## src/rtl/mbist_march_ctrl.sv

```systemverilog
// March C- MBIST sequencer for one single-port memory instance.
// Every op is prep+exec; reads are checked two edges after exec.
module mbist_march_ctrl #(
  parameter int DATA_WIDTH = 8,
  parameter int ADDR_WIDTH = 4,
  parameter int CAPACITY   = 15,
  parameter int CNT_WIDTH  = 8
) (
  input  logic                  clk,
  input  logic                  rst,
  input  logic                  start,
  output logic                  mem_write_read,
  output logic [ADDR_WIDTH-1:0] mem_address,
  output logic [DATA_WIDTH-1:0] mem_wdata,
  input  logic [DATA_WIDTH-1:0] mem_rdata,
  output logic                  busy,
  output logic                  done,
  output logic                  fail,
  output logic [CNT_WIDTH-1:0]  fail_count,
  output logic [ADDR_WIDTH-1:0] fail_addr,
  output logic [2:0]            fail_element,
  output logic [DATA_WIDTH-1:0] fail_data
);

  localparam logic [2:0] S_IDLE  = 3'd0;
  localparam logic [2:0] S_PREP  = 3'd1;
  localparam logic [2:0] S_EXEC  = 3'd2;
  localparam logic [2:0] S_DRAIN = 3'd3;
  localparam logic [2:0] S_DONE  = 3'd4;

  localparam logic [ADDR_WIDTH-1:0] A_LAST = ADDR_WIDTH'(CAPACITY);
  localparam logic [ADDR_WIDTH-1:0] A_ONE  = ADDR_WIDTH'(1);
  localparam logic [2:0]            E_LAST = 3'd5;

  logic [2:0]            state_q, state_d;
  logic [2:0]            elem_q, elem_d;
  logic                  op_q, op_d;
  logic [ADDR_WIDTH-1:0] addr_q, addr_d;
  logic                  drain_q, drain_d;

  logic                  op_rd;
  logic                  op_val;
  logic                  single;
  logic                  down;
  logic                  next_down;
  logic                  last_op;
  logic                  last_addr;
  logic                  active;
  logic                  launch;
  logic                  miss;

  logic                  s1_v_q, s2_v_q;
  logic [DATA_WIDTH-1:0] s1_exp_q, s2_exp_q;
  logic [ADDR_WIDTH-1:0] s1_addr_q, s2_addr_q;
  logic [2:0]            s1_elem_q, s2_elem_q;

  logic                  fail_q;
  logic [CNT_WIDTH-1:0]  cnt_q;
  logic [ADDR_WIDTH-1:0] faddr_q;
  logic [2:0]            felem_q;
  logic [DATA_WIDTH-1:0] fdata_q;

  // op table: E0 w0 | E1 r0,w1 | E2 r1,w0 | E3 r0,w1 | E4 r1,w0 | E5 r0
  always_comb begin
    op_rd  = 1'b0;
    op_val = 1'b0;
    single = 1'b0;
    unique case (elem_q)
      3'd0: begin
        single = 1'b1;
      end
      3'd1, 3'd3: begin
        op_rd  = ~op_q;
        op_val = op_q;
      end
      3'd2, 3'd4: begin
        op_rd  = ~op_q;
        op_val = ~op_q;
      end
      3'd5: begin
        single = 1'b1;
        op_rd  = 1'b1;
      end
      default: begin
        single = 1'b1;
      end
    endcase
  end

  assign down      = (elem_q == 3'd3) || (elem_q == 3'd4);
  assign next_down = (elem_q == 3'd2) || (elem_q == 3'd3);
  assign last_op   = single | op_q;
  assign last_addr = down ? (addr_q == '0) : (addr_q == A_LAST);
  assign active    = (state_q == S_PREP) || (state_q == S_EXEC);
  assign launch    = start &&
                     ((state_q == S_IDLE) || (state_q == S_DONE));

  always_comb begin
    state_d = state_q;
    elem_d  = elem_q;
    op_d    = op_q;
    addr_d  = addr_q;
    drain_d = drain_q;
    unique case (state_q)
      S_IDLE, S_DONE: begin
        if (start) begin
          state_d = S_PREP;
          elem_d  = 3'd0;
          op_d    = 1'b0;
          addr_d  = '0;
        end
      end
      S_PREP: begin
        state_d = S_EXEC;
      end
      S_EXEC: begin
        state_d = S_PREP;
        if (!last_op) begin
          op_d = 1'b1;
        end else if (!last_addr) begin
          op_d   = 1'b0;
          addr_d = down ? addr_q - A_ONE : addr_q + A_ONE;
        end else if (elem_q == E_LAST) begin
          state_d = S_DRAIN;
          drain_d = 1'b0;
        end else begin
          elem_d = elem_q + 3'd1;
          op_d   = 1'b0;
          addr_d = next_down ? A_LAST : '0;
        end
      end
      S_DRAIN: begin
        drain_d = 1'b1;
        if (drain_q) state_d = S_DONE;
      end
      default: begin
        state_d = S_IDLE;
      end
    endcase
  end

  always_ff @(posedge clk) begin
    if (rst) begin
      state_q <= S_IDLE;
      elem_q  <= 3'd0;
      op_q    <= 1'b0;
      addr_q  <= '0;
      drain_q <= 1'b0;
    end else begin
      state_q <= state_d;
      elem_q  <= elem_d;
      op_q    <= op_d;
      addr_q  <= addr_d;
      drain_q <= drain_d;
    end
  end

  // stage 1 is loaded on the edge that ends a read exec cycle
  always_ff @(posedge clk) begin
    if (rst || launch) begin
      s1_v_q    <= 1'b0;
      s1_exp_q  <= '0;
      s1_addr_q <= '0;
      s1_elem_q <= 3'd0;
      s2_v_q    <= 1'b0;
      s2_exp_q  <= '0;
      s2_addr_q <= '0;
      s2_elem_q <= 3'd0;
    end else begin
      s1_v_q    <= (state_q == S_EXEC) && op_rd;
      s1_exp_q  <= {DATA_WIDTH{op_val}};
      s1_addr_q <= addr_q;
      s1_elem_q <= elem_q;
      s2_v_q    <= s1_v_q;
      s2_exp_q  <= s1_exp_q;
      s2_addr_q <= s1_addr_q;
      s2_elem_q <= s1_elem_q;
    end
  end

  assign miss = s2_v_q && (mem_rdata != s2_exp_q);

  always_ff @(posedge clk) begin
    if (rst || launch) begin
      fail_q  <= 1'b0;
      cnt_q   <= '0;
      faddr_q <= '0;
      felem_q <= 3'd0;
      fdata_q <= '0;
    end else if (miss) begin
      fail_q <= 1'b1;
      if (!(&cnt_q)) cnt_q <= cnt_q + CNT_WIDTH'(1);
      if (!fail_q) begin
        faddr_q <= s2_addr_q;
        felem_q <= s2_elem_q;
        fdata_q <= mem_rdata;
      end
    end
  end

  assign mem_write_read = (state_q == S_EXEC) && !op_rd;
  assign mem_address    = addr_q;
  assign mem_wdata      = active ? {DATA_WIDTH{op_val}} : '0;
  assign busy           = active || (state_q == S_DRAIN);
  assign done           = (state_q == S_DONE);
  assign fail           = fail_q;
  assign fail_count     = cnt_q;
  assign fail_addr      = faddr_q;
  assign fail_element   = felem_q;
  assign fail_data      = fdata_q;

endmodule
```

## config.mk

```make
export PLATFORM = ihp-sg13g2
export DESIGN_NAME = mbist_march_ctrl
export DESIGN_NICKNAME = d
export VERILOG_FILES = /design/src/rtl/mbist_march_ctrl.sv
export SDC_FILE = /design/constraint.sdc
export NUM_CORES = 1
export LEC_CHECK = 0
export ABC_CLOCK_PERIOD_IN_PS = 3000
export BUFFER_PORTS_ARGS = -buffer_cell sg13g2_buf_2
export CORE_MARGIN = 20
export CORE_UTILIZATION = 35
export DETAILED_ROUTE_END_ITERATION = 12
export PLACE_DENSITY = 0.61
export SYNTH_ARGS = -nofsm -noshare
export SYNTH_HDL_FRONTEND = slang
export SYNTH_SLANG_ARGS = --single-unit
```

## constraint.sdc

```tcl
create_clock -name clk -period 3 [get_ports clk]
set_input_delay 0.6 -clock clk [delete_from_list [all_inputs] [get_ports clk]]
set_output_delay 0.6 -clock clk [all_outputs]
set_load 0.05 [all_outputs]
```

* Word level (Yosys, flattened, before mapping) *
Cells that the tools add are included.

storage, ports and cells
  register bits = 54
  bits in latches = 0
  RAM bits = 0
  bits in read-only memories = 0
  input bits = 11
  output and inout bits = 39
  memories kept = 0

cells by class
  $add $sub $neg = 4
  multipliers = 0
  div/mod/pow operators = 0
  $lt $le $gt $ge = 0
  equal/unequal tests = 19
  shift operators = 0
  mux-type cells = 32
  bitwise logic cells = 4
  reduce and logical (&&, ||, !) cells = 27

operator list
  kind                 count
  $mux 4               6
  $mux 3               6
  $eq 3x2->1 const B   4
  $ne 2x2->1 const B   6
  $pmux 3 s4           1
  $eq 3x3->1 const B   3
  $mux 1               9
  $add 8x1->8 const B  1
  $mux 8               1
  $ne 8x8->1           1
  $pmux 1 s2           4
  $pmux 4 s2           1
  $reduce_and 4->1     2
  $reduce_and 8->1     1
  $eq 3x1->1 const B   2
  $logic_or 1x1->1     6
  $mux 2               3
  $pmux 3 s2           1
  $reduce_and 2->1     3
  $reduce_or 2->1      3
  $reduce_and 5->1     1
  $add 4x1->4 const B  1
  $eq 4x4->1 const B   1
  $logic_and 1x1->1    4
  12 further kinds     15

* Logic depth before layout (Yosys ltp) *
  depth after elaboration = 7
  mapped depth = 7
  mapped depth without buffers = 5

* Worst setup path before layout *
Ideal clock, no wire load.

  kind = reg-to-output
  from = reg elem_q[2]
  to = out mem_wdata[1]
  arrival = 1.591 ns
  path slack = 0.809 ns
  cell stages (with the launch flop) = 7
  path through = dfrbpq_1 -> buf_8 -> nand2b_1 -> a21oi_1 -> a21oi_1 -> nor3_1 -> buf_1

on the way
  cells in the longest elaborated chain, start to end = 4
  elaborated cells on any way between the ends = 8
  classes of those cells = eq/ne (4); mux (2); reduce/logical (2)

ends and longest elaborated chain
  what                                RTL line  text
  from (decl)                         36        logic [2:0] elem_q, elem_d;
  from (signal assigned)              151       elem_q <= elem_d;
  $eq 3x3->1 (tied with other cells)  68        unique case (elem_q)
  $reduce_or 2->1                     68
  $pmux 1 s2 *                        68
  $mux 8 *                            203       assign mem_wdata = active ? {DATA_WIDTH{op_val}} : '0;
  to (decl)                           14        output logic [DATA_WIDTH-1:0] mem_wdata,

Mark *: on every way between the ends. The rest lies on a longest branch, timed or not.

* Worst setup path after layout *
  from = reg elem_q[1]
  to = out mem_wdata[2]

The elaborated chain is that of the path after synthesis.

==> key figures <==
Placement
  • GP Congestion: 0.507
  • Placed instance count: 420
  • Port bufs: 49
  • Post-DP HPWL: 7160 µm

Clock network
  • CTS tree: done
  • CTS buffer count: 9
  • Post-cts hold buffer count: 0
  • Post-CTS Setup Inserts: 0
  • CTS Root Cell: buf_4
  • Clk Latency, worst-skew pair: 0.23 ns
  • Post-cts gate resize count: 0
  • H-tree depth: 3
  • Clk pin slew, worst setup/hold paths: 0.05 ns
  • Clock Sinks: 54
  • Clk buf depth: 2

Critical path
  • Req. time, crit path: 2.40 ns
  • Crit Path Class: flip-flop to output pin
  • Largest fanout on the critical path: 8
  • CP endpoint kind: output pin
  • Crit path launch type: flip-flop
  • Data arrival, critical path: 1.61 ns

Detailed routing
  • Vias per std cell: about 5.5
  • Antenna-violating nets left: 0
  • Initial drt markers: 118
  • DRC viols: 0
  • DR WL/cell: about 21 µm
  • Total number of vias: ~2300
  • Routed wire length: around 9100 µm
  • First drt pass iteration count: 4

Global route
  • Vias in the first global route: 2400
  • Initial antenna violation count: 0
  • Gr usage total: approximately 4.8%
  • Gr ovfl total: 0
  • First-pass GRT wire length: 14500 µm
  • Largest net degree at the start of global routing: 9

Floorplanning
  • Floorplan row count: 31
  • Core area: roughly 14000 µm²
  • Die Span Y: 162 µm
  • Die area: 26400 µm²
  • Tapcell Cnt: 0
  • Die width: around 160 µm
  • Starting Density: between 30 and 40%
  • I/O pin cnt: 50

STA
  • Slew HR: 85.0%
  • Fmax: 0.453 GHz
  • RSZ-0062 raised after global routing: false
  • Final hold vios: 0
  • Final Max Slew Viols: 0
  • Fin crit period: 2.21 ns
  • Setup TNS: 0 ns
  • Setup Viol. Count Final: 0
  • Tcrit/Tclk final: 73.5%
  • Max-fanout violation count: 0
  • Worst-margin pin slew: 0.375 ns
  • Clock Skews: 0.00499 ns

Cells and area
  • Share of post-route cells with drive strength above 1: 16.5%
  • Cell Count, Final, Fillers Out: 431
  • Layout net count: between 400 and 500
  • Most frequent cells in the layout: dfrbpq_1, tiehi, buf_2, nand2_1, a21oi_1
  • Area Overhead vs Synth: 15.6%
  • Diodes inserted: 0

Hold path
  • Worst hold path class: flip-flop to flip-flop

Yosys
  • Number of distinct library cells after synthesis: 37
  • Mean post-synth cell area: 16.3 µm²
  • Synth warn: 1
  • Post-synthesis cell count: 323
  • Post-synthesis sequential area ratio: 50.4%
  • Flops & latches, synth: 54
  • Synthesized area: between 5000 and 6000 µm²

Outcome
  • Status: finished clean

Power and ir drop
  • Max VDD drop: between 0.002 and 0.003 V
  • Tot Pwr: 1.29 mW
  • Pwr per Cell Area: 212 nW/µm²
  • Leakage power: 526 nW

Flow run
  • Max_cap viols: 0
synth_stat cells:
library cell | n | area share [%]
dfrbpq_1 | 54 | 50
nand2_1 | 45 | 6.2
a21oi_1 | 32 | 5.5
nor2_1 | 29 | 4.0
and2_1 | 18 | 3.1
nand3_1 | 17 | 2.9
o21ai_1 | 17 | 2.9
inv_1 | 13 | 1.3
buf_1 | 12 | 1.7
nand4_1 | 7 | 1.5
a22oi_1 | 6 | 1.2
nor4_1 | 6 | 1.2
buf_4 | 5 | 1.4
buf_8 | 5 | 2.2
or4_1 | 5 | 1.4
a21o_1 | 4 | 0.97
mux2_1 | 4 | 1.4
nand2b_1 | 4 | 0.69
nor2b_1 | 4 | 0.69
nor3_1 | 4 | 0.69
or3_1 | 4 | 0.97
xnor2_1 | 4 | 1.1
nand3b_1 | 3 | 0.73
nor3_2 | 3 | 0.93
nor4_2 | 3 | 1.2
and3_1 | 2 | 0.48
and4_1 | 2 | 0.55
nor2_2 | 2 | 0.41
a21oi_2 | 1 | 0.28
a221oi_1 | 1 | 0.28
and3_2 | 1 | 0.24
buf_2 | 1 | 0.17
nand2_2 | 1 | 0.21
nand2b_2 | 1 | 0.28
or2_1 | 1 | 0.17
tiehi | 1 | 0.14
xor2_1 | 1 | 0.28
report_power, final:
part,total [mW],switching [mW],internal [mW]
Combinational,0.0484,0.0351,0.0133
Clock,0.262,0.149,0.113
Sequential,0.975,0.00242,0.972
stage by stage:
step           utilization, %  setup WS (ns)  hold slack [ns]  instance area (µm²)
2_1_floorplan               -          0.809            0.244                 5630
3_3_place_gp             41.5           1.11            0.245                 5920
3_5_place_dp             41.5           1.07            0.246                 5920
4_1_cts                  42.5          0.780            0.261                 6070
5_1_grt                  42.5          0.615            0.265                 6070
6_report                 42.5          0.794            0.259                 6070
state kept, by name, summed over array words and instances, names as in the netlist, 4 cells and up:
register     cells
fail_data        8
mem_address      4
fail_count       8
s1_addr_q        4
fail_addr        4
s2_addr_q        4
path summary, 6_finish.rpt:
kind	from	to	slack [ns]	depth (start not counted)
setup / recovery	elem_q[1]	mem_wdata[2]	0.79	6
hold / removal	s1_elem_q[2]	s2_elem_q[2]	0.26	1
setup reg to reg	state_q[0]	fail_data[1]	1.39	7
hold reg to reg	s1_elem_q[2]	s2_elem_q[2]	0.26	1
per-layer routing:
layer   track usage [%]  vias to the layer above  wire (µm)
Metal4                0                        0         86
Metal2             11.5                     1016       4880
Metal1                -                     1306          -
Metal3             7.90                       27       4140
Metal5                0                        -          0
cell families after synthesis:
logic type                count (synthesis)  synth area share, %
muxes                                     4                 1.38
and+or+nand+nor                         162                 28.7
xor gates and xnor gates                  5                 1.38
DFF                                      54                 50.4
AOI/OAI and AO/OA                        61                 11.2
other                                     1                0.138
buffers and inverters                    36                 6.81
worst max-delay path, stage by stage, from the launching register on:
cell	delay, ns
dfrbpq_1	0.23
buf_1	0.16
nand2b_1	0.19
a21oi_1	0.11
a21oi_1	0.10
nor3_1	0.33
buf_2	0.25
area by class of cell:
class                           count  area, µm²
Clock inverter                      2       10.9
Clock buffer                        9        131
Fill cell                         921       8220
Tie cell                           54        392
Inverter                           13       70.8
Multi-Input combinational cell    232       2240
Timing Repair Buffer               67        577
Sequential cell                    54       2650
Note: power is estimated with default switching activity, not from simulation.
